File: config.mk
export PLATFORM = asap7
export DESIGN_NAME = remora_link_supervisor
export DESIGN_NICKNAME = d
export VERILOG_FILES = /design/src/rtl/remora_link_supervisor.sv
export SDC_FILE = /design/constraint.sdc
export NUM_CORES = 1
export LEC_CHECK = 0
export BUFFER_PORTS_ARGS = -buffer_cell BUFx2_ASAP7_75t_R
export CORE_ASPECT_RATIO = 0.7
export CORE_MARGIN = 1
export CORE_UTILIZATION = 35
export CORNER = TC
export DETAILED_ROUTE_END_ITERATION = 8
export PLACE_DENSITY_LB_ADDON = 0.25
export SYNTH_ARGS = -nofsm -noshare
export SYNTH_HDL_FRONTEND = slang
export SYNTH_SLANG_ARGS = --single-unit
export TNS_END_PERCENT = 30
File: constraint.sdc
# times in ps, capacitances in fF
create_clock -name sysclk -period 975 [get_ports sysclk]
set_input_delay 48.75 -clock sysclk [delete_from_list [all_inputs] [get_ports sysclk]]
set_output_delay 48.75 -clock sysclk [all_outputs]
set_load 2 [all_outputs]
File: src/rtl/remora_link_supervisor.sv
// remora_link_supervisor: validates SPI frames, applies them atomically and forces safe outputs on link loss
module remora_link_supervisor #(
  parameter int NJOINTS = 3,
  parameter int NVOUT = 5,
  parameter int NDOUT = 4,
  parameter int TIMEOUT = 4800000,
  parameter int SETTLE = 2
) (
  input  logic                   sysclk,
  input  logic                   rst,
  input  logic                   SPI_SSEL,
  input  logic [31:0]            header_rx,
  input  logic [32*NJOINTS-1:0]  jointFreqCmd_raw,
  input  logic [16*NVOUT-1:0]    setPoint_raw,
  input  logic [NJOINTS-1:0]     jointEnable_raw,
  input  logic [NDOUT-1:0]       dout_raw,
  output logic [32*NJOINTS-1:0]  jointFreqCmd,
  output logic [16*NVOUT-1:0]    setPoint,
  output logic [NJOINTS-1:0]     jointEnable,
  output logic [NDOUT-1:0]       DOUT,
  output logic                   frame_strobe,
  output logic                   link_ok,
  output logic                   fault,
  output logic [15:0]            frame_count,
  output logic [7:0]             bad_count
);
  localparam logic [31:0] MAGIC = 32'h74697277;
  localparam int SW = $clog2(SETTLE + 1);
  typedef enum logic [1:0] {F_IDLE, F_SETTLE, F_CHECK} fstate_t;
  typedef enum logic [1:0] {SAFE, RUN, FAULT} lstate_t;
  fstate_t fstate, fnext;
  lstate_t lstate, lnext;
  logic ssel_s1, ssel_s2, ssel_d;
  logic [SW-1:0] settle_cnt, settle_next;
  logic [31:0] wd;
  logic eof, valid, arming, latch, reject, expire;
  assign eof = ssel_s2 & ~ssel_d;
  assign valid = header_rx == MAGIC;
  assign arming = valid && jointEnable_raw == '0;
  assign latch = fstate == F_CHECK && (lstate == RUN ? valid : arming);
  assign reject = fstate == F_CHECK && !latch;
  // a latch in the expiry cycle takes priority and keeps the link running
  assign expire = lstate == RUN && !latch && wd == 32'(TIMEOUT - 1);
  assign link_ok = lstate == RUN;
  always_comb begin
    fnext = fstate;
    settle_next = settle_cnt;
    case (fstate)
      F_IDLE: if (eof) begin
        fnext = SETTLE == 1 ? F_CHECK : F_SETTLE;
        settle_next = SW'(SETTLE);
      end
      F_SETTLE: begin
        settle_next = eof ? SW'(SETTLE) : settle_cnt - SW'(1);
        fnext = settle_next == SW'(1) ? F_CHECK : F_SETTLE;
      end
      default: fnext = F_IDLE;
    endcase
  end
  always_comb lnext = latch ? RUN : expire ? FAULT : lstate;
  always_ff @(posedge sysclk) begin
    if (rst) begin
      {ssel_s1, ssel_s2, ssel_d} <= '0;
      fstate <= F_IDLE;
      lstate <= SAFE;
      settle_cnt <= '0;
      wd <= '0;
      jointFreqCmd <= '0;
      setPoint <= '0;
      jointEnable <= '0;
      DOUT <= '0;
      frame_strobe <= 1'b0;
      fault <= 1'b0;
      frame_count <= '0;
      bad_count <= '0;
    end else begin
      ssel_s1 <= SPI_SSEL;
      ssel_s2 <= ssel_s1;
      ssel_d <= ssel_s2;
      fstate <= fnext;
      settle_cnt <= settle_next;
      lstate <= lnext;
      frame_strobe <= latch;
      wd <= (lstate == RUN && !latch && !expire) ? wd + 32'd1 : '0;
      fault <= latch ? 1'b0 : expire ? 1'b1 : fault;
      if (latch) begin
        jointFreqCmd <= jointFreqCmd_raw;
        setPoint <= setPoint_raw;
        jointEnable <= jointEnable_raw;
        DOUT <= dout_raw;
        frame_count <= frame_count + 16'd1;
      end else if (expire) begin
        jointFreqCmd <= '0;
        setPoint <= '0;
        jointEnable <= '0;
        DOUT <= '0;
      end
      if (reject && bad_count != 8'hFF) bad_count <= bad_count + 8'd1;
    end
  end
endmodule
* Word level (Yosys, flattened, before mapping) *
Cells that the tools add are included.

word-level totals
  register bits = 249
  bits of input ports = 218
  output and inout port bits = 210

operators by class
  add/sub/neg operators = 4
  equal/unequal tests = 8
  multiplexer cells = 17
  bitwise operators = 3
  reductions and logical operators = 16

operators with widths
  operator               number
  $mux 96                2
  $mux 80                2
  $add 32x1->32 const B  1
  $eq 32x23->1 const B   1
  $eq 32x31->1 const B   1
  $add 16x1->16 const B  1
  $add 8x1->8 const B    1
  $mux 2                 4
  $mux 4                 2
  $ne 8x8->1 const B     1
  $pmux 2 s2             2
  $logic_and 1x1->1      7
  $eq 2x1->1 const B     3
  $mux 3                 2
  $reduce_bool 2->1      2
  $reduce_or 2->1        2
  $logic_not 3->1        1
  $mux 1                 3
  $eq 2x2->1 const B     1
  $logic_not 1->1        2
  $logic_not 2->1        1
  $ne 2x2->1 const B     1
  $not 1->1              2
  $reduce_and 2->1       1
  other kinds (2)        2

* Depth between registers and ports, before layout *
Gate-level depths: netlist of run 1.

  depth after elaboration = 11
  gate-level depth with buffers = 9
  mapped depth without buffers = 6

* Least setup slack after synthesis of run 1 *
No wires, ideal clock.

  kind = flip-flop to flip-flop
  from = register wd[0]
  to = register wd[22]
  arrival = 314.8 ps
  setup slack = 640.0 ps
  stages on the path, launching flop included = 8
  buffers on the path = 1
  clock period less this slack = 335.0 ps
  cell sequence = DFFHQNx1 OR5x1 BUFx6f OR4x2 OR3x1 OR4x1 NAND2x1 AND3x2

between the ends
  longest elaborated chain between the ends = 6
  elaborated cells on any way between the ends = 7
  those cells by class = add/sub (1); eq/ne (1); bitwise (1); reduce/logical (4)

ends and longest elaborated chain
  item                                                   line  source
  start, declared                                        35    logic [31:0] wd;
  start signal, assigned                                 84    wd <= (lstate == RUN && !latch && !expire) ? wd + 32'd1 : '0;
  branches (longest 6 deep; another with $add 32x1->32)  n/a

Parallel ways; which one is timed is not known.
A chain may end at the register's enable or synchronous reset.

* Final worst setup path of run 1 *
  from = register wd[0]
  to = register jointFreqCmd[58]

between the ends
  longest elaborated chain between the ends = 3

ends and longest elaborated chain
  item                         line  source
  $eq 32x23->1                 43    assign expire = lstate == RUN && !latch && wd == 32'(TIMEOUT - 1);
  $logic_and 1x1->1            43
  $reduce_bool 2->1 (no line)  n/a
  end signal, assigned         87    jointFreqCmd <= jointFreqCmd_raw;
  end, declared                17    output logic [32*NJOINTS-1:0] jointFreqCmd,

No other way between the ends.

==> flow_metrics.py, run 1 <==
metrics = {
    "critical_path": {
        "cpPeakStageDelay_ps": 113,
        "cp.required_ps": 1052,
        "worst-setup-path-type": "reg -> reg",
        "end_kind": "register",
        "cp_max_fo": 51,
        "cp-start-kind": "register",
        "path_cells": "OR5x1 -> NOR3x1 -> AND5x1 -> AO211x2 -> BUFx3 -> NOR2x1 -> AO21x1",
        "crit_buf_inv": 1,
        "cp.arrival_ps": 590,
        "cpLargestDelayFamily": "simple AND/OR/NAND/NOR gates",
        "slowest_stage": "BUFx3",
    },
    "route": {
        "drt_pass1_iterations": 4,
        "vias_per_cell": 6.239,
        "drc": 0,
        "wl_per_cell_um": 1.955,
        "wl_mm": 3.755,
        "ant_nets": 0,
        "drt-initial-drc-count": 210,
        "vias": 11990,
    },
    "synth": {
        "synth_seq_cells": 249,
        "syn-num-nets": 1359,
        "yosys_warnings": 1,
        "ys_types": 27,
        "synth_seq_area_share": 0.5017,
        "syn_area_um2": 144.7,
        "syn_area_per_cell_um2": 0.1268,
        "synthCells": 1141,
    },
    "finish": {
        "final_cells": 1921,
        "mostFrequentLayoutCell": "BUFx2",
        "final_nets": 2007,
        "final_cell_mix": "BUFx2 (680), DFFHQNx1 (249), INVx1 (222), AO21x1 (196), NOR2x1 (195)",
        "final_layout_size_suffix_gt1_frac": 0.4307,
        "diodes": 0,
        "area_growth_pct": 37.70,
        "n_fill_cell": 1971,
    },
    "worst_hold_path": {
        "hold_class": "in -> reg",
    },
    "place": {
        "gp_routability_congestion": 0.5658,
        "hpwlAfterDp_mm": 2.671,
        "dp_cells": 1647,
        "port_buffers": 427,
    },
    "timing": {
        "setup_viol": 0,
        "period_needed_ps": 512.9,
        "worst_slew_pin_slew_ps": 215.2,
        "relSlewSlack": 0.3274,
        "hold_viol": 0,
        "hold_slack_ps": 1.997,
        "fin_tns_setup_ps": 0,
        "fin_skew_ps": 8.026,
        "fmax_mhz": 1950,
        "slew_viol_final": 0,
        "rsz0062_at_grt": "false",
        "period_share": 0.5260,
    },
    "grt": {
        "grt_util_all_layers": 0.08566,
        "grt_overflow": 0,
        "grt_pass1_vias": 11370,
        "grt_pass1_wl_mm": 5.704,
        "grt_max_degree": 129,
    },
    "floorplanning": {
        "die_w_um": 26.30,
        "chipHeight_um": 19.01,
        "initial_core_util": 0.3566,
        "io_pins": 428,
        "dieArea_um2": 500.1,
        "coreArea_um2": 405.9,
        "rows": 62,
    },
    "clock_network": {
        "cts_sinks": 249,
        "cts_resized": 0,
        "tritoncts": "done",
        "root_buffer": "BUFx8",
        "insertion_delay_ps": 83,
        "htreeDepth": 1,
        "path_clk_slew_ps": 22,
        "tritoncts.num_buffers": 15,
        "cts_buffer_depth": 3,
    },
    "power_and_ir_drop": {
        "p_per_area_nw_per_um2": 2864,
        "ir_drop_v": 0.001532,
        "p_leak_nw": 198.8,
        "power.total_mw": 0.5707,
    },
    "job": {
        "drv_cap": 0,
    },
    "status": {
        "status": "finished, final reports clean",
    },
}
sequential cells by signal (all words and copies together), names as in the netlist:
name	flops
ssel_d	1
lstate	2
frame_count	16
wd	32
ssel_s1	1
jointEnable	3
bad_count	8
setPoint	80
frame_strobe	1
jointFreqCmd	96
fstate	2
settle_cnt	2
DOUT	4
ssel_s2	1
worst paths after layout:
check	slack, ps	end	cells after the start	from
setup / recovery	462	jointFreqCmd[58]	7	wd[0]
hold / removal	2	jointFreqCmd[38]	3	jointFreqCmd_raw[38]
setup reg to reg	462	jointFreqCmd[58]	7	wd[0]
hold reg to reg	49	ssel_s2	1	ssel_s1
worst register-to-register path: cells and delay by family (launching register included):
kind                   cells  stage delay [ps]
and+or+nand+nor            4              197
buffers and inverters      1              133
AOI/OAI and AO/OA          2              110
DFF                        1               67
metal layers:
metal  up-vias  share of wire  wire length, um  track usage
M1        4869              -                -            -
M2        6024           0.38             1425       0.1939
M3         789           0.44             1636       0.1591
M4         304           0.11              402      0.03524
M5           0          0.078              292      0.03348
M6           0              0                0            0
M7           -              0                0            0
kinds of logic (layout without fill, tap and decap cells):
kind of cell,after synthesis,after routing,share of synthesized area
compound gates,236,236,0.1508
xor+xnor,10,10,0.01108
flops,249,249,0.5017
simple gates,374,374,0.2338
buf+inv,272,928,0.1026
cells in the mapped netlist:
| cell | count | area (um2) |
|---|---|---|
| OA21x2 | 7 | 0.7144 |
| NAND2x1 | 29 | 2.537 |
| NOR3x1 | 3 | 0.4811 |
| AND4x1 | 8 | 0.8165 |
| BUFx6f | 20 | 2.916 |
| OR4x1 | 23 | 2.347 |
| OAI21x1 | 16 | 1.866 |
| OR5x1 | 7 | 0.8165 |
| DFFHQNx1 | 249 | 72.61 |
| AOI21x1 | 5 | 0.5832 |
| NAND3x1 | 1 | 0.1604 |
| AND3x1 | 35 | 3.062 |
| AND3x2 | 2 | 0.2041 |
| AO21x1 | 196 | 17.15 |
| OR2x2 | 17 | 1.487 |
| XOR2x2 | 5 | 0.8019 |
| BUFx3 | 2 | 0.1750 |
| AO211x2 | 1 | 0.2333 |
| OA211x2 | 11 | 1.283 |
| OR3x1 | 30 | 2.624 |
| INVx1 | 222 | 9.710 |
| NOR2x1 | 195 | 17.06 |
| XNOR2x2 | 5 | 0.8019 |
| AND5x1 | 4 | 0.4666 |
| AND2x2 | 19 | 1.662 |
| OR4x2 | 1 | 0.1166 |
| BUFx2 | 28 | 2.041 |
layout make-up:
type	instances	area, um2	share of cell area
clock inverters	3	0.4957	0.002488
clock buffers	22	5.380	0.02700
inverters	222	9.710	0.04873
repair buffers	681	50.20	0.2519
flip-flops and latches	249	72.61	0.3644
well taps	124	3.616	0.01814
multi-input cells	620	57.27	0.2874
power by group:
part / switching (mW) / internal, mW / leakage [nW]
logic: 0.0170 / 0.0261 / 136
registers: 0.000320 / 0.303 / 54.4
clock network: 0.107 / 0.117 / 8.63
metrics by stage:
stage / setup slack (ps) / cell area [um2] / utilization
after floorplan: 640.0 / 144.7 / -
after global placement: 488.7 / 174.9 / 0.4309
after detailed placement: 481.6 / 174.9 / 0.4309
after CTS: 476.8 / 195.6 / 0.4820
after global routing: 453.8 / 199.3 / 0.4910
final: 462.1 / 199.3 / 0.4910
what timing repair did:
item | CTS | global route
hold buffers | 204 | 44
hold endpoints to repair | 187 | 44
setup buffers | 0 | 0
Note: power is estimated with default switching activity, not from simulation.
==> run 2, diff against run 1 <==
==> constraint.sdc (replaced) <==
# times in ps, capacitances in fF
create_clock -name sysclk -period 530 [get_ports sysclk]
set_input_delay 26.5 -clock sysclk [delete_from_list [all_inputs] [get_ports sysclk]]
set_output_delay 26.5 -clock sysclk [all_outputs]
set_load 2 [all_outputs]
==> run 2 against run 1 <==
Net effect:
- critical path type unchanged
- critical endpoint is now setPoint[60]
- flip-flop and latch count is the same
- clock power grew 82%
- first-iteration DRC count grew 54%
==> flow_metrics.py, run 2 (synthesis gave the netlist of run 1 again) <==
metrics = {
    "status": {
        "status": "finished, final reports clean",
    },
    "finish": {
        "diodes": 0,
        "mostFrequentLayoutCell": "BUFx2",
        "final_cells": 2231,
        "largest_reg_flops": 96,
        "area_growth_pct": 53.60,
        "postLayoutCoreUtil": 0.5477,
        "n_fill_cell": 1904,
        "final_nets": 2317,
        "final_area_um2": 222.3,
        "largestRegisters": "jointFreqCmd x96, setPoint x80, wd x32",
        "final_layout_size_suffix_gt1_frac": 0.5145,
        "final_cell_mix": "BUFx2 (985), DFFHQNx1 (249), INVx1 (222), AO21x1 (196), NOR2x1 (195)",
        "regMostFlops": "jointFreqCmd",
    },
    "critical_path": {
        "worstReg2RegEnd": "setPoint[60]",
        "end_kind": "register",
        "worstRegToRegCells": 8,
        "cp_max_fo": 56,
        "worstReg2RegStart": "wd[0]",
        "cp.required_ps": 606,
        "cp-start-kind": "register",
        "rrSetupSlack_ps": 58,
        "worst-setup-path-type": "reg -> reg",
        "cp.arrival_ps": 548,
    },
    "grt": {
        "grt_util_all_layers": 0.08946,
        "grt_pass1_vias": 11940,
        "grt_max_degree": 114,
        "grt_overflow": 0,
        "grt_pass1_wl_mm": 5.916,
    },
    "timing": {
        "slew_viol_final": 0,
        "setup_viol": 0,
        "hold_viol": 0,
        "relSlewSlack": 0.1848,
        "fin_tns_setup_ps": 0,
        "fin_skew_ps": 8.033,
        "fmax_mhz": 2117,
        "period_share": 0.8914,
        "setup_ws_ps": 57.53,
        "rsz0062_at_grt": "false",
        "worst_slew_pin_slew_ps": 260.9,
        "period_needed_ps": 472.5,
    },
    "route": {
        "drt_pass1_iterations": 4,
        "vias_per_cell": 6.078,
        "drt-initial-drc-count": 324,
        "wl_mm": 4.159,
        "ant_nets": 0,
        "vias": 13560,
        "drc": 0,
        "wl_per_cell_um": 1.864,
    },
    "worst_hold_path": {
        "hold_end": "jointFreqCmd[7]",
        "hold_class": "in -> reg",
        "whs_path_depth": 5,
        "min_from": "jointFreqCmd_raw[7]",
    },
    "place": {
        "place_ws_ps": 129.2,
        "port_buffers": 427,
        "hpwlAfterDp_mm": 2.680,
        "place_area_um2": 175.8,
        "gp_routability_congestion": 0.5668,
        "dp_cells": 1651,
    },
    "power_and_ir_drop": {
        "p_leak_nw": 231.9,
        "ir_drop_v": 0.002753,
        "p_per_area_nw_per_um2": 4783,
    },
    "floorplanning": {
        "chipHeight_um": 19.01,
        "die_w_um": 26.30,
        "coreArea_um2": 405.9,
        "rows": 62,
        "initial_core_util": 0.3566,
        "dieArea_um2": 500.1,
        "io_pins": 428,
    },
    "clock_network": {
        "tritoncts.num_buffers": 15,
        "cts_buffer_depth": 3,
        "cts_sinks": 249,
        "tritoncts": "done",
        "root_buffer": "BUFx8",
        "insertion_delay_ps": 84,
        "htreeDepth": 1,
        "path_clk_slew_ps": 18,
    },
    "job": {
        "drv_cap": 0,
    },
}
## run 2: cell types whose count changed in the layout (fill, tap and decap cells not counted)
cell | before | now
INVx3 | 2 | 1
CKINVDCx10 | 1 | 0
CKINVDCx11 | 0 | 1
BUFx2 | 680 | 985
BUFx10 | 1 | 4
BUFx24 | 2 | 1
CKINVDCx5p33 | 0 | 1
BUFx3 | 3 | 4
BUFx4f | 0 | 2
## run 2: cell type report
| type | instances | area [um2] | area share |
|---|---|---|---|
| clock buffer | 22 | 5.234 | 0.02355 |
| clock inverter | 3 | 0.7727 | 0.003476 |
| inverter | 222 | 9.710 | 0.04368 |
| multi-input combinational | 620 | 57.27 | 0.2576 |
| sequential | 249 | 72.61 | 0.3266 |
| tap | 124 | 3.616 | 0.01627 |
| timing repair buffer | 991 | 73.08 | 0.3287 |
## run 2: what timing repair did
action | 4_1_cts | 5_1_grt
setup buffers | 0 | 0
hold buffers | 336 | 219
gates resized for setup | 0 | 0
endpoints found under the hold margin | 193 | 81
## run 2: worst max-delay path by stage
stage                     start               end  slack, ps  cells after the start
after global routing      wd[0]      setPoint[60]         55                      8
after floorplan           wd[0]            wd[22]        195                      7
after CTS                 wd[0]  jointFreqCmd[59]        106                      8
after global placement    wd[0]  jointFreqCmd[51]        136                      7
after detailed placement  wd[0]  jointFreqCmd[59]        129                      7
final                     wd[0]      setPoint[60]         58                      8
## run 2: routing by layer
layer	vias to the layer above	GRT usage	wire [um]	share of wire
M7	-	0	0	0
M6	0	0	0	0
M5	0	0.03664	294	0.071
M4	311	0.03317	438	0.11
M3	920	0.1710	1940	0.47
M2	6841	0.1984	1487	0.36
M1	5489	-	-	-
## run 2: critical path, stage by stage (launching register included)
cell	delay (ps)
DFFHQNx1	68
OR5x1	74
NOR3x1	19
AND5x1	44
AO211x2	62
BUFx24	47
NOR2x1	31
AO21x1	29
BUFx2	21
## run 2: power by group
group | switching [mW] | internal (mW) | leakage (nW)
clock network | 0.200 | 0.208 | 8.45
logic | 0.0358 | 0.0611 | 169
registers | 0.000590 | 0.557 | 54.4
total | 0.237 | 0.826 | 232
## run 2: metrics by stage
stage / power [mW] / hold WS (ps)
after global placement: 0.6262 / 49.42
after floorplan: 0.5991 / 32.55
final: 1.063 / 12.56
after CTS: 1.051 / -37.98
after global routing: 1.088 / 8.126
after detailed placement: 0.6264 / 49.35
==> run 3, diff against run 2 <==
==> constraint.sdc (replaced) <==
# times in ps, capacitances in fF
create_clock -name sysclk -period 495 [get_ports sysclk]
set_input_delay 24.75 -clock sysclk [delete_from_list [all_inputs] [get_ports sysclk]]
set_output_delay 24.75 -clock sysclk [all_outputs]
set_load 2 [all_outputs]
==> run 3 against run 2 <==
Net effect:
- sequential power up 7.0%
- die area is the same
- non-clock buffer count increased by 8
- final area hardly changed
- final cell count grew 0.36%
- clock skew rose by 0.57 ps
- critical path type unchanged
- global-route usage grew 0.15 points
==> flow_metrics.py, run 3 (synthesis gave the netlist of run 1 again) <==
metrics = {
    "critical_path": {
        "cp-start-kind": "register",
        "critPathLaunch": "wd[0]",
        "crit_end": "setPoint[69]",
        "worstReg2RegEnd": "setPoint[69]",
        "worst-setup-path-type": "reg -> reg",
        "worstReg2RegStart": "wd[0]",
        "cp.arrival_ps": 497,
        "end_kind": "register",
        "rrSetupSlack_ps": 73,
        "cp_max_fo": 31,
        "worstRegToRegCells": 8,
        "cp.required_ps": 570,
    },
    "clock_network": {
        "cts_setup_buffers": 0,
        "insertion_delay_ps": 83,
        "cts_sinks": 249,
        "tritoncts.num_buffers": 15,
        "htreeDepth": 1,
        "root_buffer": "BUFx8",
        "path_clk_slew_ps": 18,
        "cts_buffer_depth": 3,
        "tritoncts": "done",
    },
    "finish": {
        "final_nets": 2325,
        "final_cells": 2239,
        "final_layout_size_suffix_gt1_frac": 0.5163,
        "area_growth_pct": 53.72,
        "n_fill_cell": 1913,
        "multi_input_area_um2": 57.27,
        "mostFrequentLayoutCell": "BUFx2",
        "postLayoutCoreUtil": 0.5481,
        "ff_latch_area_um2": 72.61,
        "final_cell_mix": "BUFx2 (986), DFFHQNx1 (249), INVx1 (222), AO21x1 (196), NOR2x1 (195)",
        "largest_reg_flops": 96,
        "largestRegisters": "jointFreqCmd x96, setPoint x80, wd x32",
        "diodes": 0,
        "regMostFlops": "jointFreqCmd",
    },
    "route": {
        "drt-initial-drc-count": 340,
        "drc": 0,
        "vias": 13470,
        "drt_pass1_iterations": 4,
        "wl_mm": 4.141,
        "ant_nets": 0,
        "wl_per_cell_um": 1.849,
        "vias_per_cell": 6.015,
    },
    "power_and_ir_drop": {
        "combPwrFrac": 0.091,
        "ir_drop_v": 0.003298,
        "p_per_area_nw_per_um2": 5152,
        "p_sw_mw": 0.2494,
        "pwr-share-seq": 0.521,
        "p_sw_frac": 0.2176,
        "p_int_mw": 0.8966,
        "pwr-share-clk": 0.388,
        "p_leak_nw": 232.3,
    },
    "floorplanning": {
        "die_w_um": 26.30,
        "coreArea_um2": 405.9,
        "io_pins": 428,
        "chipHeight_um": 19.01,
        "rows": 62,
        "dieArea_um2": 500.1,
        "initial_core_util": 0.3566,
    },
    "timing": {
        "slew_viol_final": 0,
        "fmax_mhz": 2370,
        "fin_skew_ps": 8.602,
        "hold_slack_ps": 8.089,
        "hold_viol": 0,
        "period_share": 0.8523,
        "setup_viol": 0,
        "rsz0062_at_grt": "false",
        "fin_tns_setup_ps": 0,
        "period_needed_ps": 421.9,
        "relSlewSlack": 0.5930,
        "worst_slew_pin_slew_ps": 130.2,
    },
    "grt": {
        "grt_pass1_wl_mm": 6.011,
        "grt_overflow": 0,
        "grt_max_degree": 65,
        "grt_util_all_layers": 0.09096,
        "grt_pass1_vias": 12090,
    },
    "worst_hold_path": {
        "hold_class": "in -> reg",
    },
    "job": {
        "drv_cap": 0,
    },
    "place": {
        "gp_routability_congestion": 0.5667,
        "dp_cells": 1659,
        "port_buffers": 427,
        "hpwlAfterDp_mm": 2.719,
    },
    "status": {
        "status": "finished, final reports clean",
    },
}
[run 3: changes by cell type in the layout (fill, tap and decap cells not counted)]
cell | before | now
BUFx2 | 985 | 986
BUFx24 | 1 | 0
BUFx3 | 4 | 13
BUFx4f | 2 | 1
BUFx6f | 2 | 4
CKINVDCx11 | 1 | 0
CKINVDCx5p33 | 1 | 0
CKINVDCx6p67 | 0 | 1
INVx3 | 1 | 0
[run 3: cell type report]
type,instances,area share
inverter,222,0.04365
clock buffer,24,0.02517
multi-input combinational,620,0.2574
tap,124,0.01625
clock inverter,1,0.001573
sequential,249,0.3264
timing repair buffer,999,0.3295
[run 3: worst max-delay path, stage by stage (launching register included)]
cell      delay (ps)
DFFHQNx1          68
OR5x1             73
NOR3x1            19
AND5x1            44
AO211x2           64
BUFx6f            46
NOR2x1            24
AO21x1            26
BUFx2             19
[run 3: how the worst min path moves through the flow]
| stage | to | depth (start not counted) | from |
|---|---|---|---|
| final | bad_count[4] | 5 | rst |
| after CTS | setPoint[26] | 2 | setPoint_raw[26] |
| after global placement | ssel_s1 | 2 | SPI_SSEL |
| after detailed placement | ssel_s1 | 2 | SPI_SSEL |
| after floorplan | ssel_s1 | 1 | SPI_SSEL |
| after global routing | bad_count[4] | 5 | rst |
[run 3: what timing repair did]
action | CTS | global route
hold buffers | 339 | 216
endpoints found under the hold margin | 193 | 80
resized for setup | 0 | 0
[run 3: through the flow]
step	instance area, um2	setup WS (ps)	power (mW)
2_1_floorplan	144.7	160.0	0.6415
3_3_place_gp	176.1	115.5	0.6703
3_5_place_dp	176.1	107.1	0.6706
4_1_cts	206.7	86.28	1.133
5_1_grt	222.5	55.12	1.172
6_report	222.5	73.12	1.146
[run 3: layer usage]
layer | vias to the layer above | GRT usage | routed length (um)
M4 | 314 | 0.03906 | 461
M6 | 0 | 0 | 0
M5 | 2 | 0.03688 | 288
M2 | 6748 | 0.2011 | 1483
M3 | 899 | 0.1706 | 1906
M1 | 5505 | - | -
M7 | - | 0 | 0
[run 3: power by group through the flow]
stage	sequential [mW]	combinational, mW	clock [mW]
floorplan	0.619	0.0229	0
global placement	0.619	0.0517	0
detailed placement	0.619	0.0520	0
CTS	0.599	0.0826	0.451
global route	0.596	0.108	0.468
finish	0.597	0.104	0.445
